$ cat src/rtl/dnn_dma_rd_arbiter.sv
`default_nettype none
// ============================================================================
// Module      : dnn_dma_rd_arbiter
// Description : Round-robin arbiter sharing one 64-bit DMA read port (ctrl +
//               beat channel) among NUM_REQ requesters, one burst at a time.
// Revision    : 1.0 - initial release
// ============================================================================
module dnn_dma_rd_arbiter #(
    parameter int NUM_REQ = 2,
    parameter int ID_W    = 1
) (
    input  logic                   clk,
    input  logic                   rst,
    input  logic [NUM_REQ-1:0]     req_valid,
    output logic [NUM_REQ-1:0]     req_ready,
    input  logic [NUM_REQ*32-1:0]  req_index,
    input  logic [NUM_REQ*32-1:0]  req_length,
    input  logic [NUM_REQ*3-1:0]   req_size,
    output logic [NUM_REQ-1:0]     rd_valid,
    input  logic [NUM_REQ-1:0]     rd_ready,
    output logic [63:0]            rd_data,
    output logic                   dma_read_ctrl_valid,
    input  logic                   dma_read_ctrl_ready,
    output logic [31:0]            dma_read_ctrl_data_index,
    output logic [31:0]            dma_read_ctrl_data_length,
    output logic [2:0]             dma_read_ctrl_data_size,
    input  logic                   dma_read_chnl_valid,
    output logic                   dma_read_chnl_ready,
    input  logic [63:0]            dma_read_chnl_data,
    output logic                   busy,
    output logic [ID_W-1:0]        grant_id
);

    typedef enum logic [1:0] {
        S_IDLE   = 2'd0,
        S_CTRL   = 2'd1,
        S_STREAM = 2'd2
    } state_t;

    state_t          r_state;
    state_t          w_state_nxt;

    logic [ID_W-1:0] r_last_ptr;
    logic [ID_W-1:0] r_grant_id;
    logic [31:0]     r_beat_cnt;
    logic [31:0]     r_index;
    logic [31:0]     r_length;
    logic [2:0]      r_size;

    logic [ID_W-1:0] w_winner;
    logic            w_found;
    logic [31:0]     w_sel_index;
    logic [31:0]     w_sel_length;
    logic [2:0]      w_sel_size;
    logic            w_accept;
    logic            w_ctrl_fire;
    logic            w_beat_fire;

    // Requester reached 'offset' positions after 'base' in round-robin order.
    function automatic logic [ID_W-1:0] f_rr_index(input logic [ID_W-1:0] base,
                                                   input int offset);
        int t;
        t = (int'(base) + offset) % NUM_REQ;
        return t[ID_W-1:0];
    endfunction

    // Search starts just after the last winner so every requester gets a turn.
    always_comb begin
        w_found  = 1'b0;
        w_winner = '0;
        for (int k = 1; k <= NUM_REQ; k++) begin
            if (!w_found && req_valid[f_rr_index(r_last_ptr, k)]) begin
                w_found  = 1'b1;
                w_winner = f_rr_index(r_last_ptr, k);
            end
        end
    end

    always_comb begin
        w_sel_index  = '0;
        w_sel_length = '0;
        w_sel_size   = '0;
        for (int i = 0; i < NUM_REQ; i++) begin
            if (w_winner == ID_W'(i)) begin
                w_sel_index  = req_index[32*i +: 32];
                w_sel_length = req_length[32*i +: 32];
                w_sel_size   = req_size[3*i +: 3];
            end
        end
    end

    always_ff @(posedge clk or negedge rst) begin
        if (!rst) begin
            r_state <= S_IDLE;
        end else begin
            r_state <= w_state_nxt;
        end
    end

    always_comb begin
        w_state_nxt         = r_state;
        req_ready           = '0;
        rd_valid            = '0;
        dma_read_chnl_ready = 1'b0;
        dma_read_ctrl_valid = 1'b0;
        busy                = 1'b0;
        w_accept            = 1'b0;
        w_ctrl_fire         = 1'b0;
        w_beat_fire         = 1'b0;
        case (r_state)
            S_IDLE: begin
                // Gate on rst so no grant is visible while reset is held.
                if (w_found && rst) begin
                    req_ready[w_winner] = 1'b1;
                    w_accept            = 1'b1;
                    if (w_sel_length != 32'd0) begin
                        w_state_nxt = S_CTRL;
                    end
                end
            end
            S_CTRL: begin
                busy                = 1'b1;
                dma_read_ctrl_valid = 1'b1;
                if (dma_read_ctrl_ready) begin
                    w_ctrl_fire = 1'b1;
                    w_state_nxt = S_STREAM;
                end
            end
            S_STREAM: begin
                busy                   = 1'b1;
                rd_valid[r_grant_id]   = dma_read_chnl_valid;
                dma_read_chnl_ready    = rd_ready[r_grant_id];
                w_beat_fire            = dma_read_chnl_valid && rd_ready[r_grant_id];
                if (w_beat_fire && (r_beat_cnt == r_length - 32'd1)) begin
                    w_state_nxt = S_IDLE;
                end
            end
            default: begin
                w_state_nxt = S_IDLE;
            end
        endcase
    end

    always_ff @(posedge clk or negedge rst) begin
        if (!rst) begin
            r_last_ptr <= ID_W'(NUM_REQ - 1);
            r_grant_id <= '0;
            r_beat_cnt <= '0;
            r_index    <= '0;
            r_length   <= '0;
            r_size     <= '0;
        end else begin
            // Zero-length requests are latched too; they simply never leave IDLE.
            if (w_accept) begin
                r_last_ptr <= w_winner;
                r_grant_id <= w_winner;
                r_index    <= w_sel_index;
                r_length   <= w_sel_length;
                r_size     <= w_sel_size;
            end
            if (w_ctrl_fire) begin
                r_beat_cnt <= '0;
            end else if (w_beat_fire) begin
                r_beat_cnt <= r_beat_cnt + 32'd1;
            end
        end
    end

    assign rd_data                   = dma_read_chnl_data;
    assign dma_read_ctrl_data_index  = r_index;
    assign dma_read_ctrl_data_length = r_length;
    assign dma_read_ctrl_data_size   = r_size;
    assign grant_id                  = r_grant_id;

endmodule
`default_nettype wire
$ cat config.mk
export PLATFORM = ihp-sg13g2
export DESIGN_NAME = dnn_dma_rd_arbiter
export DESIGN_NICKNAME = d
export VERILOG_FILES = /design/src/rtl/dnn_dma_rd_arbiter.sv
export SDC_FILE = /design/constraint.sdc
export NUM_CORES = 1
export LEC_CHECK = 0
export BUFFER_PORTS_ARGS = -buffer_cell sg13g2_buf_2
export CAP_MARGIN = 20
export CORE_MARGIN = 30
export CORE_UTILIZATION = 40
export DETAILED_ROUTE_END_ITERATION = 8
export GPL_TIMING_DRIVEN = 0
export PLACE_DENSITY_LB_ADDON = 0.1
export SYNTH_ARGS = -nofsm -noshare
export SYNTH_HDL_FRONTEND = slang
export SYNTH_SLANG_ARGS = --single-unit
$ cat constraint.sdc
create_clock -name clk -period 1.9 [get_ports clk]
set_input_delay 0.19 -clock clk [delete_from_list [all_inputs] [get_ports clk]]
set_output_delay 0.19 -clock clk [all_outputs]
set_load 0.01 [all_outputs]
==> reports/results.txt, run 1 <==
Rows = 45
slew margin rel. = 0.867
CTS Hold Bufs = 0
DR WL/cell = 35.1 um
Final #Nets = 1365
initial antenna violation count = 0
IO Port Bufs = 280
clock root buffer = buf_8
# IOs = 345
Clock transition at path regs = 0.03 ns
first-pass GRT wire length = 57.7 mm
Levels on crit path = 9
Slew Limit Fails = 0
syn_nets = 1015
Vias/cell = 5.71
Core ar. = 29000 um2
largest fanout on the critical path = 5
Clock Latency Late Sink = 0.31 ns
largest net degree at the start of global routing = 17
final hold viol count = 0
power after layout = 8.90 mW
CP Class = register to register
post-synthesis mux area share = 0.0202
worst-margin pin slew = 0.333 ns
peak supply drop = 13.5 mV
drt drc = 0
WP buf/inv = 2
cell area after layout = 15500 um2
final worst-path cycle share = 0.944
Top FF cell, synth = dfrbpq_1
Routability Congestion = 0.700
post-synthesis sequential area ratio = 0.432
setup TNS = 0 ns
final WL = 40.9 mm
failing checks = fanout limit
Worst Hold Class = primary input to register
Setup WS post-layout = 0.107 ns
worst-path cell chain = mux2_1 -> and3_1 -> buf_8 -> nand4_1 -> nor4_2 -> buf_1 -> nand3_1 -> xor2_1 -> nor2_1
Clock Skew = 0.00736 ns
Synth cell types = 35
TritonCTS Buffers = 17
vias in the first global route = 7193
simple-gate share of the synthesized area = 0.266
# Max-Cap Violations = 0
Arr. time, crit path = 1.97 ns
RSZ-0062 raised after global routing = false
initial DRC count = 368
worst path required time = 2.08 ns
H-tree depth = 4
xor and xnor area share after synthesis = 0.0696
cell count after synthesis = 809
Die X = 231 um
leakage = 926 nW
clk buf depth = 2
commonest non-fill, non-tap cells in the layout = buf_2 (284), buf_1 (152), dfrbpq_1 (102), nand2_1 (79), a21oi_1 (77)
die area = 53300 um2
antenna-violating nets left = 0
Die Ht = 231 um
pre-CTS setup slack = -0.349 ns
gr usage total = 0.100
largest stage delay on the critical path = 0.29 ns
Filler cells = 1736
post-synthesis compound-gate area fraction = 0.124
most common cell after layout, fill and taps aside = buf_2
YS warnings = 1
Syn-to-layout area delta = 32.3%
Post-Syn Area per Cell = 14.4 um2
largest family of logic cells by synthesized area = simple AND/OR/NAND/NOR gates
CTS tree = done
DP HPWL = 35.7 mm
status = finished with violations
dpl cell area = 14600 um2
crit end category = register
via count = 6663
CTS Sinks = 103
synthesized flop and latch total = 103
CP delay by family, top = simple AND/OR/NAND/NOR gates
share of layout cells above drive strength 1 = 0.275
depth of the worst hold-timing path = 3
Pwr Density = 576 nW/um2
min Tclk post-route = 1.79 ns
tapcell count = 0
n_diodes = 0
slowest CP cell = nand4_1
max-fanout violation count = 1
DRT Pass-1 Iters = 4
Post-Syn Area = 11700 um2
post-layout util = 0.533
type of origin of the critical path = register
R2R cell count = 9
final count of negative-setup-slack endpoints = 0
GRT overflow = 0
Initial Utilization = 0.403
f_max = 558 MHz
## what timing repair did
action                     CTS  global route
setup buffers                0             1
setup endpoints to repair    2             6
gates cloned                 0             0
resized for setup            4            10
pin swaps                    0             4
## per-stage QoR
step | hold slack [ns] | std cells
3_3_place_gp | 0.271 | 1089
4_1_cts | 0.0670 | 1165
2_1_floorplan | 0.286 | 809
3_5_place_dp | 0.278 | 1140
5_1_grt | 0.0749 | 1166
6_report | 0.0919 | 1166
## report_power, final
group,internal [mW],switching [mW],total (mW)
combinational,1.17,1.51,2.68
sequential,3.88,0.399,4.28
clock,1.28,0.658,1.93
## cell families after synthesis
group / after synthesis
AOI/OAI and AO/OA: 156
xor gates and xnor gates: 56
buffers and inverters: 138
DFF: 103
muxes: 13
and+or+nand+nor: 343
## flip-flops by register name (all words and copies together) (netlist names)
name,cells
dma_read_ctrl_data_index,32
dma_read_ctrl_data_length,32
r_beat_cnt,32
dma_read_ctrl_data_size,3
r_state,2
grant_id,1
r_last_ptr,1
## cell type report
| class | count | area (um2) | area share |
|---|---|---|---|
| multi-input combinational | 568 | 5630 | 0.364 |
| sequential | 103 | 5050 | 0.327 |
| timing repair buffer | 331 | 2960 | 0.191 |
| buffer | 114 | 891 | 0.0577 |
| clock buffer | 17 | 749 | 0.0485 |
| inverter | 24 | 131 | 0.00845 |
| clock inverter | 9 | 49.0 | 0.00317 |
## synth_stat cells, drive strengths merged (18+ instances only)
library cell    n  share of area
a21oi          78          0.061
and2           73          0.057
buf           114          0.076
dfrbpq        103           0.43
inv            24          0.011
nand2          80          0.050
nor2           57          0.036
nor3           27          0.022
nor4           33          0.033
o21ai          69          0.054
xnor2          38          0.047
xor2           18          0.022
## final timing paths
check / startpoint / to / slack (ns)
worst max-delay path: grant_id / r_beat_cnt[28] / 0.11
worst min-delay path: req_index[2] / dma_read_ctrl_data_index[2] / 0.09
worst max register to register: grant_id / r_beat_cnt[28] / 0.11
worst min register to register: dma_read_ctrl_data_index[2] / dma_read_ctrl_data_index[2] / 0.28
max in group asynchronous: rst / dma_read_ctrl_data_length[19] / 1.05
min in group asynchronous: rst / dma_read_ctrl_data_length[27] / 0.18
## tightest hold or removal path, delay by kind of cell
| family | cells | cell delay, ns |
|---|---|---|
| AO/OA/AOI/OAI | 2 | 0.11 |
| buffers and inverters | 1 | 0.06 |
## per-layer routing
layer	wire length (um)	GRT usage	part of all wire
Metal2	20800	0.236	0.51
Metal3	19000	0.166	0.46
Metal4	916	0.00388	0.022
Metal5	275	0.00243	0.0067
Power figures use the tool's default switching activity.
==> inputs of run 2 (changes only) <==
--- a/config.mk
+++ b/config.mk
@@ -5,6 +5,7 @@
 export SDC_FILE = /design/constraint.sdc
 export NUM_CORES = 1
 export LEC_CHECK = 0
+export ABC_AREA = 1
 export BUFFER_PORTS_ARGS = -buffer_cell sg13g2_buf_2
 export CAP_MARGIN = 20
 export CORE_MARGIN = 30
==> reports/results.txt, run 2 <==
R2R cell count = 25 (was 9)
min Tclk post-route = 2.74 ns (was 1.79 ns)
via count = 7096 (was 6663)
Rows = 44 (was 45)
IO Port Bufs = 280 (unchanged)
Top FF cell, synth = dfrbpq_1 (unchanged)
drt drc = 0 (unchanged)
n_diodes = 0 (unchanged)
Clk pwr share = 0.224 (was 0.217)
first-pass GRT wire length = 57.2 mm (was 57.7 mm)
Vias/cell = 5.40 (was 5.71)
Post-Syn Area = 11200 um2 (was 11700 um2)
Net Sw Power = 2.54 mW (was 2.57 mW)
Reg-to-Reg End = r_state[1] (was r_beat_cnt[28])
CTS Sinks = 103 (unchanged)
syn_nets = 1065 (was 1015)
tapcell count = 0 (unchanged)
R2R setup slack = -0.84 ns (was 0.11 ns)
dominant cells by area after synthesis = dfrbpq_1 (45%), nand2_1 (12%), buf_1 (5.9%) (was dfrbpq_1 (43%), buf_1 (6.6%), a21oi_1 (6.1%))
antenna-violating nets left = 0 (unchanged)
clk buf depth = 2 (unchanged)
clock root buffer = buf_8 (unchanged)
leakage = 815 nW (was 926 nW)
Core ar. = 27800 um2 (was 29000 um2)
power after layout = 8.90 mW (about the same)
final count of negative-setup-slack endpoints = 15 (was 0)
final worst-path cycle share = 1.44 (was 0.944)
Setup WS post-layout = -0.838 ns (was 0.107 ns)
Slew Limit Fails = 0 (unchanged)
Register Area = 5060 um2 (was 5050 um2)
Die X = 228 um (was 231 um)
sw frac = 0.285 (was 0.289)
initial DRC count = 309 (was 368)
failing checks = fanout limit, setup timing (was fanout limit)
Filler cells = 1610 (was 1736)
CP Class = register to register (unchanged)
die area = 51800 um2 (was 53300 um2)
Synth cell types = 26 (was 35)
share of layout cells above drive strength 1 = 0.332 (was 0.275)
sequential share of power = 0.480 (was 0.481)
# Max-Cap Violations = 0 (unchanged)
Crit path top cell by count = nor3_2
f_max = 365 MHz (was 558 MHz)
largest net degree at the start of global routing = 17 (unchanged)
TritonCTS Buffers = 17 (unchanged)
most area-hungry cell type in the Yosys netlist = dfrbpq_1 (unchanged)
cell count after synthesis = 859 (was 809)
DR WL/cell = 30.7 um (was 35.1 um)
cell area after layout = 16200 um2 (was 15500 um2)
Worst Hold Class = primary input to register (unchanged)
Combinational Power Share = 0.296 (was 0.301)
peak supply drop = 9.43 mV (was 13.5 mV)
Clock transition at path regs = 0.03 ns (about the same)
Syn-to-layout area delta = 44.4% (was 32.3%)
commonest non-fill, non-tap cells in the layout = buf_2 (300), buf_1 (203), nand2_1 (184), dfrbpq_1 (93), nor2_1 (77) (was buf_2 (284), buf_1 (152), dfrbpq_1 (102), nand2_1 (79), a21oi_1 (77))
gr usage total = 0.101 (was 0.100)
largest fanout on the critical path = 4 (was 5)
area share of the largest cell type after synthesis = 0.449 (was 0.432)
DRT Pass-1 Iters = 4 (unchanged)
most common cell after layout, fill and taps aside = buf_2 (unchanged)
# IOs = 345 (unchanged)
area taken by multi-input logic gates = 5310 um2 (was 5630 um2)
final WL = 40.3 mm (was 40.9 mm)
initial antenna violation count = 0 (unchanged)
non-filler cells in the finished layout = 1313 (was 1166)
GRT overflow = 0 (unchanged)
final hold viol count = 0 (unchanged)
slowest CP cell = dfrbpq_2 (was nand4_1)
Hold Path End = r_state[0] (was dma_read_ctrl_data_index[2])
depth of the worst hold-timing path = 2 (was 3)
YS warnings = 1 (unchanged)
RSZ-0062 raised after global routing = true (was false)
hold_sp = dma_read_ctrl_ready (was req_index[2])
largest stage delay on the critical path = 0.19 ns (was 0.29 ns)
crit end category = register (unchanged)
Initial Utilization = 0.404 (was 0.403)
post-synthesis sequential area ratio = 0.449 (was 0.432)
dpl cell area = 14100 um2 (was 14600 um2)
max-fanout violation count = 1 (unchanged)
CTS tree = done (unchanged)
most frequent cell after synthesis = nand2_1 (was buf_1)
WHS = 0.0386 ns (was 0.0919 ns)
Final #Nets = 1506 (was 1365)
vias in the first global route = 7409 (was 7193)
Die Ht = 228 um (was 231 um)
reg2reg start = dma_read_ctrl_data_length[0] (was grant_id)
most instantiated cells after synthesis = nand2_1 (192), dfrbpq_1 (103), buf_1 (91) (was buf_1 (106), dfrbpq_1 (103), nand2_1 (79))
Clock Latency Late Sink = 0.30 ns (was 0.31 ns)
Pwr Density = 549 nW/um2 (was 576 nW/um2)
Arr. time, crit path = 2.92 ns (was 1.97 ns)
Post-Syn Area per Cell = 13.1 um2 (was 14.4 um2)
H-tree depth = 4 (unchanged)
worst path required time = 2.08 ns (about the same)
Routability Congestion = 0.650 (was 0.700)
DP HPWL = 33.1 mm (was 35.7 mm)
type of origin of the critical path = register (unchanged)
Clock Skew = 0.00431 ns (was 0.00736 ns)
worst-margin pin slew = 0.396 ns (was 0.333 ns)
synthesized flop and latch total = 103 (unchanged)
# placed instances = 1185 (was 1140)
slew margin rel. = 0.842 (was 0.867)
cell internal pwr = 6.36 mW (was 6.33 mW)
post-layout util = 0.584 (was 0.533)
status = finished with violations (unchanged)
[run 2: cell count changes after synthesis, moves of 31 or more]
cell      before  now
nor2_1        56   90
nand3_1       13   66
nand2_1       79  192
inv_1         24   75
and2_1        73    1
a21oi_1       78   38
nand2b_1       4   35
[run 2: layout make-up]
class                      instances  area share
buffer                            93      0.0464
clock inverter                     9     0.00302
timing repair buffer             422       0.232
multi-input combinational        584       0.328
clock buffer                      23      0.0489
sequential                       103       0.312
inverter                          79      0.0292
[run 2: cells by family (layout without fill, tap and decap cells)]
group / after synthesis / count (layout) / synth area share
xor+xnor: 19 / 19 / 0.0246
compound gates: 86 / 86 / 0.0706
flops: 103 / 103 / 0.449
simple gates: 479 / 479 / 0.354
buf+inv: 172 / 626 / 0.102
[run 2: power by group through the flow]
stage / Clock (mW) / Sequential [mW] / Combinational, mW
floorplan: 0 / 4.34 / 1.13
global placement: 0 / 4.30 / 2.36
detailed placement: 0 / 4.28 / 2.48
CTS: 2.02 / 4.27 / 2.56
global route: 2.10 / 4.33 / 2.93
finish: 2.00 / 4.27 / 2.64
[run 2: layer usage]
metal | track usage | up-vias | routed length (um)
Metal1 | - | 3683 | -
Metal2 | 0.251 | 3294 | 21600
Metal3 | 0.162 | 119 | 17600
Metal4 | 0.00229 | 0 | 972
Metal5 | 0 | - | 0
[run 2: worst max path at each step]
stage,from,endpoint,slack [ns]
floorplan,dma_read_ctrl_data_length[1],r_state[1],-0.51
global placement,dma_read_ctrl_data_length[1],r_state[1],-1.08
detailed placement,dma_read_ctrl_data_length[1],r_state[1],-1.13
CTS,dma_read_ctrl_data_length[0],r_state[1],-0.84
global route,dma_read_ctrl_data_length[0],r_state[1],-1.02
finish,dma_read_ctrl_data_length[0],r_state[1],-0.84
[run 2: per-stage QoR]
step | worst slack [ns] | setup TNS [ns]
after floorplan | -0.509 | -2.70
after global placement | -1.08 | -46.41
after detailed placement | -1.13 | -25.84
after CTS | -0.843 | -8.82
after global routing | -1.02 | -9.06
final | -0.838 | -5.95
[run 2: timing repair]
action | 4_1_cts | 5_1_grt
pin swaps | 39 | 53
hold buffers | 0 | 0
resized for setup | 46 | 73
endpoints found under the setup margin | 52 | 24
setup buffers | 123 | 46
[run 2: worst max-delay path, delay by kind of cell, from the launching register on]
kind	cells	cell delay, ns
buffers and inverters	5	0.54
flip-flops	1	0.19
AND/OR/NAND/NOR	20	1.88
==> inputs of run 3 (changes only) <==
--- a/config.mk
+++ b/config.mk
@@ -10,9 +10,11 @@
 export CAP_MARGIN = 20
 export CORE_MARGIN = 30
 export CORE_UTILIZATION = 40
+export CTS_CLUSTER_DIAMETER = 120
 export DETAILED_ROUTE_END_ITERATION = 8
 export GPL_TIMING_DRIVEN = 0
-export PLACE_DENSITY_LB_ADDON = 0.1
+export PLACE_DENSITY_LB_ADDON = 0.15
 export SYNTH_ARGS = -nofsm -noshare
 export SYNTH_HDL_FRONTEND = slang
 export SYNTH_SLANG_ARGS = --single-unit
+export TNS_END_PERCENT = 5
==> reports/results.txt, run 3 (synthesis results as in run 2) <==
status = finished with violations (unchanged)
failing checks = fanout limit, setup timing (unchanged)
CTS Sinks = 103 (unchanged)
tapcell count = 0 (unchanged)
Syn-to-layout area delta = 43.5% (was 44.4%)
f_max = 359 MHz (was 365 MHz)
final WL = 39.6 mm (was 40.3 mm)
initial DRC count = 375 (was 309)
Slew Limit Fails = 0 (unchanged)
cell internal pwr = 6.36 mW (about the same)
Routability Congestion = 0.663 (was 0.650)
Rows = 44 (unchanged)
Die X = 228 um (unchanged)
dpl cell area = 14100 um2 (about the same)
clk buf depth = 2 (unchanged)
n_diodes = 0 (unchanged)
DP HPWL = 32.5 mm (was 33.1 mm)
via count = 7145 (was 7096)
first-pass GRT wire length = 56.0 mm (was 57.2 mm)
most common cell after layout, fill and taps aside = buf_2 (unchanged)
largest fanout on the critical path = 2 (was 4)
CP Class = register to register (unchanged)
Combinational Power Share = 0.302 (was 0.296)
GRT overflow = 0 (unchanged)
slowest CP cell = dfrbpq_2 (unchanged)
Final #Nets = 1532 (was 1506)
sw frac = 0.283 (was 0.285)
Worst Hold Class = primary input to register (unchanged)
Clock Latency Late Sink = 0.30 ns (about the same)
setup TNS = -10.57 ns (was -5.95 ns)
RSZ-0062 raised after global routing = true (unchanged)
CTS tree = done (unchanged)
sequential share of power = 0.483 (was 0.480)
post-layout util = 0.580 (was 0.584)
crit end category = register (unchanged)
slew margin rel. = 0.857 (was 0.842)
vias in the first global route = 7397 (was 7409)
pre-CTS setup slack = -1.10 ns (was -1.13 ns)
Arr. time, crit path = 2.95 ns (was 2.92 ns)
power after layout = 8.87 mW (was 8.90 mW)
Core ar. = 27800 um2 (unchanged)
DR WL/cell = 29.7 um (was 30.7 um)
CTS Hold Bufs = 0 (unchanged)
worst path required time = 2.07 ns (was 2.08 ns)
H-tree depth = 4 (unchanged)
Vias/cell = 5.36 (was 5.40)
Initial Utilization = 0.404 (unchanged)
die area = 51800 um2 (unchanged)
min Tclk post-route = 2.79 ns (was 2.74 ns)
cell area after layout = 16100 um2 (was 16200 um2)
Die Ht = 228 um (unchanged)
Metal4 wire len = 1.47 mm (was 972 um)
worst-margin pin slew = 0.358 ns (was 0.396 ns)
max-fanout violation count = 1 (unchanged)
peak supply drop = 8.49 mV (was 9.43 mV)
max layer used = Metal5 (was Metal4)
final hold viol count = 0 (unchanged)
Clock transition at path regs = 0.03 ns (about the same)
TritonCTS Buffers = 17 (unchanged)
gr usage total = 0.0992 (was 0.101)
largest net degree at the start of global routing = 17 (unchanged)
Setup WS post-layout = -0.886 ns (was -0.838 ns)
Metal3 WL post-DR = 17.2 mm (was 17.6 mm)
Crit path top cell by count = buf_1 (was nor3_2)
commonest non-fill, non-tap cells in the layout = buf_2 (307), buf_1 (221), nand2_1 (186), dfrbpq_1 (94), nor2_1 (84) (was buf_2 (300), buf_1 (203), nand2_1 (184), dfrbpq_1 (93), nor2_1 (77))
Net Sw Power = 2.51 mW (was 2.54 mW)
wire length on Metal2 = 20.9 mm (was 21.6 mm)
drt drc = 0 (unchanged)
clock root buffer = buf_8 (unchanged)
Pwr Density = 550 nW/um2 (was 549 nW/um2)
final count of negative-setup-slack endpoints = 18 (was 15)
# Max-Cap Violations = 0 (unchanged)
# IOs = 345 (unchanged)
type of origin of the critical path = register (unchanged)
antenna-violating nets left = 0 (unchanged)
IO Port Bufs = 280 (unchanged)
initial antenna violation count = 0 (unchanged)
share of layout cells above drive strength 1 = 0.308 (was 0.332)
DRT Pass-1 Iters = 4 (unchanged)
Clock Skew = 0.00489 ns (was 0.00431 ns)
leakage = 832 nW (was 815 nW)
largest stage delay on the critical path = 0.20 ns (was 0.19 ns)
final worst-path cycle share = 1.47 (was 1.44)
Clk pwr share = 0.216 (was 0.224)
[run 3: cell count changes in the layout (fill, tap and decap cells not counted), moves of 2 or more]
cell / previous run / this run
buf_4: 6 / 8
nor3_2: 26 / 14
nor2_2: 26 / 19
buf_1: 203 / 221
inv_2: 8 / 6
buf_8: 13 / 6
nor3_1: 21 / 33
inv_1: 76 / 79
nand2_2: 18 / 16
nor2_1: 77 / 84
buf_2: 300 / 307
nand2_1: 184 / 186
[run 3: through the flow]
step	std cells	hold WS, ns
after floorplan	859	0.271
after detailed placement	1184	0.288
after global routing	1333	0.0397
after global placement	1139	0.288
after CTS	1326	0.0390
final	1333	0.0502
[run 3: final timing paths]
check,startpoint,to,slack [ns],cells after the start
max,r_state[1],r_beat_cnt[7],-0.89,37
min,dma_read_ctrl_ready,r_state[0],0.05,2
max reg2reg,r_state[1],r_beat_cnt[7],-0.89,37
min reg2reg,r_last_ptr,r_last_ptr,0.30,2
max in group asynchronous,rst,dma_read_ctrl_data_index[11],1.09,4
min in group asynchronous,rst,r_state[1],0.26,2
[run 3: power groups by stage]
stage | combinational, mW | clock [mW] | sequential, mW
final | 2.68 | 1.91 | 4.28
after global routing | 2.97 | 2.02 | 4.35
after CTS | 2.61 | 1.94 | 4.28
after detailed placement | 2.47 | 0 | 4.29
after global placement | 2.35 | 0 | 4.30
after floorplan | 1.13 | 0 | 4.34
[run 3: metal layers]
layer / up-vias / GRT usage
Metal5: - / 0
Metal4: 2 / 0.00441
Metal3: 186 / 0.159
Metal2: 3235 / 0.243
Metal1: 3722 / -
[run 3: worst max-delay path: cells and delay by family, from the launching register on]
kind | cells | cell delay [ns]
AND/OR/NAND/NOR | 9 | 0.65
flip-flops | 1 | 0.20
buffers and inverters | 28 | 1.82
[run 3: layout make-up]
class,count,area [um2]
plain buffers,93,726
fillers,1559,11700
clock buffers,17,749
repair buffers,448,3900
clock inverters,9,49.0
flip-flops and latches,103,5060
multi-input cells,584,5170
inverters,79,457
[run 3: timing repair]
item,4_1_cts,5_1_grt
pin swaps,33,30
setup buffers,116,7
endpoints found under the hold margin,0,0
resized for setup,32,48
endpoints found under the setup margin,46,23
